==> config.mk <==
export PLATFORM = asap7
export DESIGN_NAME = alu3_arbiter
export DESIGN_NICKNAME = d
export VERILOG_FILES = /design/src/rtl/alu3_arbiter.sv
export SDC_FILE = /design/constraint.sdc
export NUM_CORES = 1
export LEC_CHECK = 0
export ABC_CLOCK_PERIOD_IN_PS = 475
export BUFFER_PORTS_ARGS = -buffer_cell BUFx2_ASAP7_75t_R
export CAP_MARGIN = 40
export CORE_UTILIZATION = 45
export CORNER = WC
export CTS_BUF_LIST = BUFx8_ASAP7_75t_R BUFx16f_ASAP7_75t_R
export DETAILED_ROUTE_END_ITERATION = 6
export PLACE_DENSITY = 0.77
export SLEW_MARGIN = 15
export SYNTH_ARGS = -nofsm -noshare
export SYNTH_HDL_FRONTEND = slang
export SYNTH_SLANG_ARGS = --single-unit
export TNS_END_PERCENT = 20
==> constraint.sdc <==
# times in ps, capacitances in fF
create_clock -name Clk -period 475 [get_ports Clk]
set_input_delay 95 -clock Clk [delete_from_list [all_inputs] [get_ports Clk]]
set_output_delay 95 -clock Clk [all_outputs]
set_load 10 [all_outputs]
==> src/rtl/alu3_arbiter.sv <==
// alu3_arbiter: round-robin front end that shares one external 3-bit ALU
// among NREQ requesters. One operation is in flight at a time: the winner's
// operands are registered onto the ALU inputs, the result is captured one
// cycle later, and it is returned on a single response channel together
// with the requester index. Illegal opcodes skip the ALU and return an error.
module alu3_arbiter #(
  parameter int NREQ = 4,
  parameter int IDW  = 2
) (
  input  logic              Clk,
  input  logic              Rst,
  input  logic [NREQ-1:0]   ReqValid,
  input  logic [3*NREQ-1:0] ReqOp,
  input  logic [3*NREQ-1:0] ReqA,
  input  logic [3*NREQ-1:0] ReqB,
  output logic [NREQ-1:0]   ReqReady,
  output logic [2:0]        AluIn1,
  output logic [2:0]        AluIn2,
  output logic [2:0]        AluSel,
  input  logic [3:0]        AluOut,
  output logic              RspValid,
  input  logic              RspReady,
  output logic [IDW-1:0]    RspId,
  output logic [3:0]        RspData,
  output logic              RspErr,
  output logic              Busy
);

  typedef enum logic [1:0] {
    IDLE = 2'd0,
    EXEC = 2'd1,
    RESP = 2'd2
  } state_t;

  state_t         state;
  logic [IDW-1:0] ptr;
  logic           found;
  logic [IDW-1:0] win_id;
  logic [2:0]     win_op;
  logic [2:0]     win_a;
  logic [2:0]     win_b;
  logic [IDW-1:0] next_ptr;
  logic           win_legal;

  // Round-robin search: first valid requester at or above the pointer, with wrap.
  always_comb begin
    logic [IDW:0] sum;
    found  = 1'b0;
    win_id = '0;
    sum    = '0;
    for (int k = 0; k < NREQ; k++) begin
      sum = {1'b0, ptr} + (IDW+1)'(k);
      if (sum >= (IDW+1)'(NREQ)) begin
        sum = sum - (IDW+1)'(NREQ);
      end
      if (!found && ReqValid[sum[IDW-1:0]]) begin
        found  = 1'b1;
        win_id = sum[IDW-1:0];
      end
    end
  end

  // Pick the winner's opcode and operand slices out of the packed buses.
  always_comb begin
    win_op = '0;
    win_a  = '0;
    win_b  = '0;
    for (int i = 0; i < NREQ; i++) begin
      if (win_id == IDW'(i)) begin
        win_op = ReqOp[3*i +: 3];
        win_a  = ReqA[3*i +: 3];
        win_b  = ReqB[3*i +: 3];
      end
    end
  end

  // Accept strobe is only offered while idle, and only to the current winner.
  always_comb begin
    ReqReady = '0;
    if (state == IDLE && found) begin
      ReqReady[win_id] = 1'b1;
    end
  end

  // Pointer moves just past the requester that was served; NREQ need not be a power of two.
  always_comb begin
    next_ptr = RspId + IDW'(1);
    if (RspId == IDW'(NREQ - 1)) begin
      next_ptr = '0;
    end
  end

  assign win_legal = (win_op <= 3'd4);

  // Sequencer: accept in IDLE, let the ALU settle in EXEC, hold the response in RESP.
  always_ff @(posedge Clk or posedge Rst) begin
    if (Rst) begin
      state    <= IDLE;
      ptr      <= '0;
      AluIn1   <= '0;
      AluIn2   <= '0;
      AluSel   <= '0;
      RspValid <= 1'b0;
      RspId    <= '0;
      RspData  <= '0;
      RspErr   <= 1'b0;
      Busy     <= 1'b0;
    end else begin
      case (state)
        IDLE: begin
          if (found) begin
            RspId <= win_id;
            Busy  <= 1'b1;
            if (win_legal) begin
              AluIn1 <= win_a;
              AluIn2 <= win_b;
              AluSel <= win_op;
              state  <= EXEC;
            end else begin
              RspData  <= 4'd0;
              RspErr   <= 1'b1;
              RspValid <= 1'b1;
              state    <= RESP;
            end
          end
        end
        EXEC: begin
          RspData  <= AluOut;
          RspErr   <= 1'b0;
          RspValid <= 1'b1;
          state    <= RESP;
        end
        RESP: begin
          if (RspReady) begin
            RspValid <= 1'b0;
            ptr      <= next_ptr;
            Busy     <= 1'b0;
            state    <= IDLE;
          end
        end
        default: begin
          RspValid <= 1'b0;
          Busy     <= 1'b0;
          state    <= IDLE;
        end
      endcase
    end
  end

endmodule

==> results.toml, run 1 <==
[setup_path]
start_kind = "flip-flop"
critPathKind = "reg2out"
cp_data_required_time_ps = 380
max_stage_delay_ps = 110
critical-path-slowest-cell = "DFFASRHQNx1"
worstSetupEndpointType = "output port"
worst_path_most_repeated_cell = "BUFx6f"
arrival_ps = 439
cp_max_fo = 16
path_cells = "INVx1, AO211x2, AO21x2, BUFx6f, AND3x1, BUFx6f"

[placement]
portBuffers = 68
placedCellCount = 340
dp_hpwl_um = 412
gp_congestion = 0.533

[run_status]
violations = "setup timing"
status = "finished, violations left"

[logic_synthesis]
synthTopCellsByArea = "DFFASRHQNx1 36%, AND3x1 15%, INVx1 7.6%"
syn_avg_cell_area_um2 = 0.119
synth_common_cells = "40 x INVx1, 39 x AND3x1, 22 x DFFASRHQNx1"
syn_area_um2 = 23.0
synth_cell_type_count = 28
synthFlopType = "DFFASRHQNx1"
synth_seq_cells = 22
yosys.area.top_type_share_pct = 36.3
synthArstFlopShare_pct = 100
synth_warnings = 1
synth_seq_area_share_pct = 36.3
synth_area_leader_cell = "DFFASRHQNx1"
synth_cells = 193
yosys.cell_count.top_type = "INVx1"

[cells_and_area]
syn_to_final_growth_pct = 41.3
nets = 345
diodes = 0
drive_gt1_share_pct = 40.1
final_core_util_pct = 65.4
layout.cells.non_filler = 349

[timing]
worst_slack_ps = -58.7
fin_crit_ps = 534
finalHoldViolCount = 0
whs_ps = 67.0
worst_pin_slew_ps = 147
maxClockFrequency_ghz = 1.87
maxSlewViolCount = 0
relSlewSlack_pct = 54.0
rsz0062_at_grt = "yes"
fin_skew_ps = 2.36
setup-tns-final_ps = -856
layout_worst_path_cycle_share_pct = 112
setup-violations-final = 21

[floorplanning]
start_util_pct = 46.3
die-height_um = 9.15
die-area_um2 = 83.6
die_w_um = 9.15
core_um2 = 49.7
io_pins = 69
row_count = 26

[routing]
via_per_inst = 6.13
routed-wl-m4_um = 54
wl_m3_um = 258
avgRoutedWirePerCell_um = 1.52
drtPass1Iterations = 3
drc = 0
vias = 2139
top_layer = "M5"
ant_nets = 0
wl_m2_um = 178
drt_iter0_markers = 49
wl_um = 529

[pwr]
ir_worst_vdd_v = 0.00334
power.total_uw = 401
powerDensity_nw_per_um2 = 12300
leakagePower_uw = 0.332

[clocking]
clkTransAtPathRegs_ps = 23
ctsLongestPathBuffers = 2
clk_latency_ps = 63
cts_root_buf = "BUFx8"
htree_levels = 1
cts.sinks = 22
hold_buffers = 0
cts_buffers = 3
cts_tree = "done"

[run]
maxCapViolations = 0

[global_route]
grt_pass1_vias = 2058
grt_pass1_wl_um = 857
grt_usage_pct = 7.62
grt_max_degree = 23
gr-total-overflow = 0

[min_path]
hold_path.class = "in2reg"
[metrics by stage]
step | setup WS [ps] | cell area [µm²]
6_report | -58.7 | 32.5
5_1_grt | -71.5 | 32.5
4_1_cts | -54.9 | 32.5
3_5_place_dp | -58.4 | 30.7
3_3_place_gp | -55.9 | 30.7
2_1_floorplan | -57.7 | 23.9
[worst max-delay path: cells and delay by family (launching register included)]
kind / cells / cell delay [ps]
and+or+nand+nor: 1 / 45
AOI/OAI and AO/OA: 2 / 100
buffers and inverters: 3 / 114
DFF: 1 / 110
[cell families (layout without fill, tap and decap cells)]
family | count (synthesis) | count (layout) | share of synthesized area, %
AO/OA/AOI/OAI | 38 | 39 | 19.2
XOR/XNOR | 1 | 1 | 0.698
flip-flops | 22 | 22 | 36.3
buffers and inverters | 56 | 138 | 14.0
AND/OR/NAND/NOR | 75 | 75 | 29.6
other | 1 | 22 | 0.190
[state kept, by name, indices dropped and copies added, names as in the netlist, 2 cells and up]
signal / cells
AluIn2: 3
ptr: 2
AluIn1: 3
RspId: 2
RspData: 4
state: 2
AluSel: 3
[final timing paths]
path	startpoint	endpoint	slack (ps)	depth (start not counted)
worst min register to register	RspValid	RspValid	83	1
min in group asynchronous	Rst	AluIn2[2]	87	3
worst min-delay path	AluOut[0]	RspData[0]	67	2
max in group asynchronous	Rst	RspId[0]	352	3
worst max register to register	ptr[1]	AluIn1[0]	-49	9
worst max-delay path	ptr[1]	ReqReady[1]	-59	6
[what timing repair did]
action / 4_1_cts / 5_1_grt
gates cloned: 1 / 0
pin swaps: 20 / 5
gates resized for setup: 24 / 0
setup buffers: 4 / 0
setup endpoints to repair: 21 / 21
[power by group]
group	switching [µW]	total, µW	internal, µW
Sequential	12.7	85.4	72.6
Combinational	165	280	115
Clock	13.1	35.4	22.3
[cell usage in the layout (no fill, tap or decap), drive strengths merged]
| cell type | Yosys | final |
|---|---|---|
| AO32 | 4 | 4 |
| AOI21 | 4 | 4 |
| NOR2 | 2 | 2 |
| AND2 | 3 | 3 |
| AOI221 | 1 | 1 |
| TIEHI | 1 | 22 |
| OA21 | 5 | 5 |
| OAI21 | 4 | 4 |
| AO21 | 14 | 14 |
| OR3 | 15 | 15 |
| AOI22 | 1 | 1 |
| AO211 | 1 | 1 |
| AND4 | 3 | 3 |
| OR4 | 8 | 8 |
| XOR2 | 1 | 1 |
| AOI211 | 1 | 1 |
| AO221 | 1 | 2 |
| INV | 40 | 40 |
| DFFASRHQN | 22 | 22 |
| BUF | 16 | 98 |
| AO22 | 2 | 2 |
| NAND2 | 5 | 5 |
| AND3 | 39 | 39 |
[per-layer routing]
layer | GRT usage, % | up-vias
M4 | 3.78 | 43
M7 | 0 | -
M2 | 15.2 | 1112
M5 | 3.55 | 0
M3 | 14.8 | 142
M6 | 0 | 0
M1 | - | 842
[layout make-up]
| type | instances | area, µm² |
|---|---|---|
| fillers | 292 | 17.2 |
| multi-input cells | 115 | 11.5 |
| flip-flops and latches | 22 | 8.34 |
| repair buffers | 94 | 7.67 |
| inverters | 40 | 1.75 |
| well taps | 52 | 1.52 |
| tie cells | 22 | 0.962 |
| clock buffers | 4 | 0.700 |
No activity file was read; power rests on OpenSTA's default activity.
==> inputs of run 2 (changes only) <==
--- a/config.mk
+++ b/config.mk
@@ -13,6 +13,7 @@
 export CTS_BUF_LIST = BUFx8_ASAP7_75t_R BUFx16f_ASAP7_75t_R
 export DETAILED_ROUTE_END_ITERATION = 6
 export PLACE_DENSITY = 0.77
+export RECOVER_POWER = 100
 export SLEW_MARGIN = 15
 export SYNTH_ARGS = -nofsm -noshare
 export SYNTH_HDL_FRONTEND = slang
==> run 2 against run 1 <==
Against the previous run: the flow still finishes with violations (setup timing); combinational power is essentially flat; fmax did not move; count of clock-buffer cells in the layout did not move; register-to-register slack about the same; non-clock buffer count unchanged; flip-flop and latch count unchanged; clock power about the same; utilization hardly changed; largest power group unchanged.
==> results.toml, run 2 (same netlist as run 1, synthesis figures left out) <==
[run_status]
status = "finished, violations left"
violations = "setup timing"

[routing]
wl_um = 529
via_per_inst = 6.13
drtPass1Iterations = 3
drt_iter0_markers = 49
ant_nets = 0
vias = 2139
drc = 0
routed-wl-m4_um = 54
wl_m2_um = 178
wl_m3_um = 258
avgRoutedWirePerCell_um = 1.52

[setup_path]
max_stage_delay_ps = 110
start_kind = "flip-flop"
critical-path-slowest-cell = "DFFASRHQNx1"
path_buf_inv = 3
worstSetupEndpointType = "output port"
critPathKind = "reg2out"
cp_max_fo = 16
worst_path_most_repeated_cell = "BUFx6f"
cp_data_required_time_ps = 380
arrival_ps = 439
crit_family = "buffers and inverters"
path_cells = "INVx1, AO211x2, AO21x2, BUFx6f, AND3x1, BUFx6f"

[global_route]
grt_max_degree = 23
grt_pass1_wl_um = 857
gr-total-overflow = 0
grt_usage_pct = 7.62
grt_pass1_vias = 2058

[floorplanning]
die_w_um = 9.15
io_pins = 69
die-height_um = 9.15
core_um2 = 49.7
die-area_um2 = 83.6
row_count = 26
start_util_pct = 46.3

[timing]
setup-violations-final = 21
fin_skew_ps = 2.36
maxClockFrequency_ghz = 1.87
rsz0062_at_grt = "yes"
maxSlewViolCount = 0
fin_crit_ps = 534
worst_slack_ps = -58.7
layout_worst_path_cycle_share_pct = 112
finalHoldViolCount = 0
worst_pin_slew_ps = 147
relSlewSlack_pct = 54.0

[clocking]
ctsLongestPathBuffers = 2
clk_latency_ps = 63
clkTransAtPathRegs_ps = 23
htree_levels = 1
cts_tree = "done"
hold_buffers = 0
cts_root_buf = "BUFx8"
cts.sinks = 22
cts_buffers = 3

[min_path]
hold_path.class = "in2reg"

[pwr]
ir_worst_vdd_v = 0.00334
leakagePower_uw = 0.332
powerDensity_nw_per_um2 = 12400

[cells_and_area]
diodes = 0
multi_input_area_um2 = 11.5
layout.cells.non_filler = 349
mostFrequentLayoutCell = "BUFx2"
ff_latch_area_um2 = 8.34
nets = 345
nFillCells = 293
syn_to_final_growth_pct = 41.2
drive_gt1_share_pct = 40.1
largest_reg_flops = 4
layout_common_cells = "77 x BUFx2, 40 x INVx1, 39 x AND3x1, 22 x DFFASRHQNx1, 22 x TIEHIx1"
top_register = "RspData"

[placement]
dp_hpwl_um = 412
portBuffers = 68
dp_slack_ps = -58.4
gp_congestion = 0.533
placedCellCount = 340

[run]
maxCapViolations = 0
-- run 2: path summary, 6_finish.rpt --
| kind | from | endpoint | slack, ps | depth (start not counted) |
|---|---|---|---|---|
| setup / recovery | ptr[1] | ReqReady[1] | -59 | 6 |
| hold / removal | AluOut[0] | RspData[0] | 67 | 2 |
| setup reg to reg | ptr[1] | AluIn1[0] | -49 | 9 |
| hold reg to reg | RspValid | RspValid | 83 | 1 |
| max in group asynchronous | Rst | RspId[0] | 352 | 3 |
| min in group asynchronous | Rst | AluIn2[2] | 87 | 3 |
-- run 2: stage by stage --
step                setup TNS (ps)  instance area (µm²)  hold slack, ps  total power (µW)  util, %
global placement              -790                 30.7            83.7               351     61.9
finish                        -856                 32.5            67.0               401     65.4
detailed placement            -825                 30.7            84.5               353     61.9
floorplan                     -841                 23.9            80.6               308        -
CTS                           -822                 32.5            66.9               401     65.4
global route                 -1202                 32.5            66.1               414     65.4
-- run 2: metal layers --
| metal | vias to the layer above | track usage [%] | share of wire (%) |
|---|---|---|---|
| M1 | 842 | - | - |
| M2 | 1112 | 15.2 | 34 |
| M3 | 142 | 14.8 | 49 |
| M4 | 43 | 3.78 | 10 |
| M5 | 0 | 3.55 | 7.2 |
| M6 | 0 | 0 | 0 |
| M7 | - | 0 | 0 |
-- run 2: timing repair --
action	in CTS	in global routing
cloned	1	0
gates resized for setup	24	0
endpoints found under the setup margin	21	21
pin swaps	20	5
setup buffers	4	0
-- run 2: final cells by class --
| class | instances | share of cell area [%] |
|---|---|---|
| repair buffers | 94 | 23.6 |
| flip-flops and latches | 22 | 25.7 |
| tie cells | 22 | 2.96 |
| multi-input cells | 115 | 35.5 |
| inverters | 40 | 5.39 |
| well taps | 52 | 4.67 |
| clock buffers | 4 | 2.16 |
-- run 2: where the power goes --
group	total (µW)	leakage, µW	switching (µW)	internal, µW
Combinational	280	0.267	165	115
Clock	35.4	0.0132	13.1	22.3
Sequential	85.4	0.0514	12.7	72.6
==> inputs of run 3 (changes only) <==
--- a/config.mk
+++ b/config.mk
@@ -12,7 +12,7 @@
 export CORNER = WC
 export CTS_BUF_LIST = BUFx8_ASAP7_75t_R BUFx16f_ASAP7_75t_R
 export DETAILED_ROUTE_END_ITERATION = 6
-export PLACE_DENSITY = 0.77
+export PLACE_DENSITY_LB_ADDON = 0.08
 export RECOVER_POWER = 100
 export SLEW_MARGIN = 15
 export SYNTH_ARGS = -nofsm -noshare
==> run 3 against run 2 <==
Against the previous run: the run still ends with setup timing unresolved; clock skew grew 0.61 ps; count of clock-buffer cells in the layout down 1; first-iteration DRC count up 20%; sequential power is essentially flat; final cell count rose by 3.2%; non-clock buffer count is 12 higher; sequential share of layout area fell by 0.67 points; via count is 1.4% higher; global-route usage up 0.46 points; critical path type unchanged; largest power group unchanged.
==> results.toml, run 3 (same netlist as run 1, synthesis figures left out) <==
[setup_path]
start_kind = "flip-flop"
max_stage_delay_ps = 105
worstSetupEndpointType = "output port"
cp_max_fo = 5
worstRegToRegCells = 9
arrival_ps = 436
r2r_start = "ptr[1]"
worst_path_most_repeated_cell = "BUFx6f"
r2r_end = "AluIn1[1]"
path_buf_inv = 4
rrSetupSlack_ps = -45
path_cells = "BUFx3, NAND2x2, AOI21x1, AOI221x1, BUFx6f, BUFx12f, AND3x1, BUFx6f"
cp_data_required_time_ps = 380
crit_family = "buffers and inverters"
critical-path-slowest-cell = "DFFASRHQNx1"
critPathKind = "reg2out"

[timing]
worst_slack_ps = -56.2
rsz0062_at_grt = "yes"
setup-violations-final = 21
maxSlewViolCount = 0
relSlewSlack_pct = 54.8
layout_worst_path_cycle_share_pct = 112
worst_pin_slew_ps = 145
finalHoldViolCount = 0
maxClockFrequency_ghz = 1.88
fin_crit_ps = 531
fin_skew_ps = 2.97
whs_ps = 64.3

[pwr]
ir_worst_vdd_v = 0.00273
p_sw_share_pct = 47.7
p_switching_uw = 194
internal-power_uw = 213
p_clk_share_pct = 7.7
leakagePower_uw = 0.346
powerDensity_nw_per_um2 = 12200
power.total_uw = 408
seq_power_share_pct = 20.9
p_comb_share_pct = 71.4

[clocking]
cts_tree = "done"
clkTransAtPathRegs_ps = 25
cts_buffers = 3
cts.sinks = 22
cts_root_buf = "BUFx8"
clk_latency_ps = 64
htree_levels = 1
ctsLongestPathBuffers = 2

[placement]
dp_hpwl_um = 429
portBuffers = 68
gp_congestion = 0.540

[cells_and_area]
final_core_util_pct = 67.1
drive_gt1_share_pct = 43.2
top_register = "RspData"
layout_common_cells = "83 x BUFx2, 40 x INVx1, 39 x AND3x1, 22 x DFFASRHQNx1, 22 x TIEHIx1"
mostFrequentLayoutCell = "BUFx2"
syn_to_final_growth_pct = 45.1
diodes = 0
largest_reg_flops = 4
nets = 356

[routing]
drtPass1Iterations = 3
wl_um = 556
ant_nets = 0
drc = 0
vias = 2169
via_per_inst = 6.03
drt_iter0_markers = 59
avgRoutedWirePerCell_um = 1.54

[floorplanning]
core_um2 = 49.7
die-height_um = 9.15
row_count = 26
start_util_pct = 46.3
die-area_um2 = 83.6
die_w_um = 9.15
io_pins = 69

[global_route]
gr-total-overflow = 0
grt_pass1_wl_um = 901
grt_usage_pct = 8.08
grt_max_degree = 15
grt_pass1_vias = 2142

[run]
maxCapViolations = 0

[run_status]
status = "finished, violations left"
violations = "setup timing"

[min_path]
hold_path.class = "in2async"
run 3: changes by cell type in the layout (fill, tap and decap cells not counted), sizes merged:
cell / before / now
AO221: 2 / 1
BUF: 98 / 109
INV: 40 / 41
run 3: how the worst max path moves through the flow:
stage,from,depth (start not counted),endpoint
after floorplan,ptr[1],10,RspData[0]
after CTS,ptr[1],8,ReqReady[3]
after global placement,ReqValid[0],9,AluIn1[2]
final,ptr[1],8,ReqReady[1]
after global routing,ptr[1],8,ReqReady[1]
after detailed placement,ReqValid[0],9,AluIn1[0]
run 3: worst register-to-register path, stage by stage, from the launching register on:
cell and delay, ps:
DFFASRHQNx1 105, BUFx3 45, AND2x2 36, AO21x2 51
BUFx3 35, OR3x1 47, AND4x1 29, AO21x2 58
NAND2x2 46, AO21x2 39
run 3: power groups by stage:
stage          Sequential (µW)  Clock, µW  Combinational, µW
3_5_place_dp              86.1          0                266
3_3_place_gp              86.3          0                265
6_report                  85.1       31.5                291
5_1_grt                   86.4       32.8                302
4_1_cts                   85.3       31.8                288
2_1_floorplan             85.7          0                223
run 3: final cells by class:
type                            instances  area (µm²)
Timing Repair Buffer                  106        8.70
Tap cell                               52        1.52
Fill cell                             312        16.3
Clock buffer                            3       0.525
Tie cell                               22       0.962
Inverter                               40        1.75
Multi-Input combinational cell        114        11.5
Clock inverter                          1      0.0729
Sequential cell                        22        8.34
run 3: through the flow:
step	TNS (ps)	cells	worst slack, ps	instance area (µm²)
2_1_floorplan	-841	214	-57.7	23.9
3_3_place_gp	-1159	343	-72.2	30.9
3_5_place_dp	-1157	343	-73.5	30.9
4_1_cts	-839	358	-55.6	33.1
5_1_grt	-1155	360	-69.6	33.3
6_report	-807	360	-56.2	33.3
run 3: repair_timing:
item	CTS	global route
gates resized for setup	31	4
hold buffers	0	0
cloned	1	0
pin swaps	17	12
endpoints found under the setup margin	21	21
setup buffers	10	2
run 3: layer usage:
| metal | routed length [µm] | up-vias | track usage, % |
|---|---|---|---|
| M1 | - | 860 | - |
| M2 | 194 | 1131 | 16.1 |
| M3 | 264 | 137 | 16.1 |
| M4 | 60 | 41 | 3.88 |
| M5 | 36 | 0 | 3.40 |
| M6 | 0 | 0 | 0 |
| M7 | 0 | - | 0 |
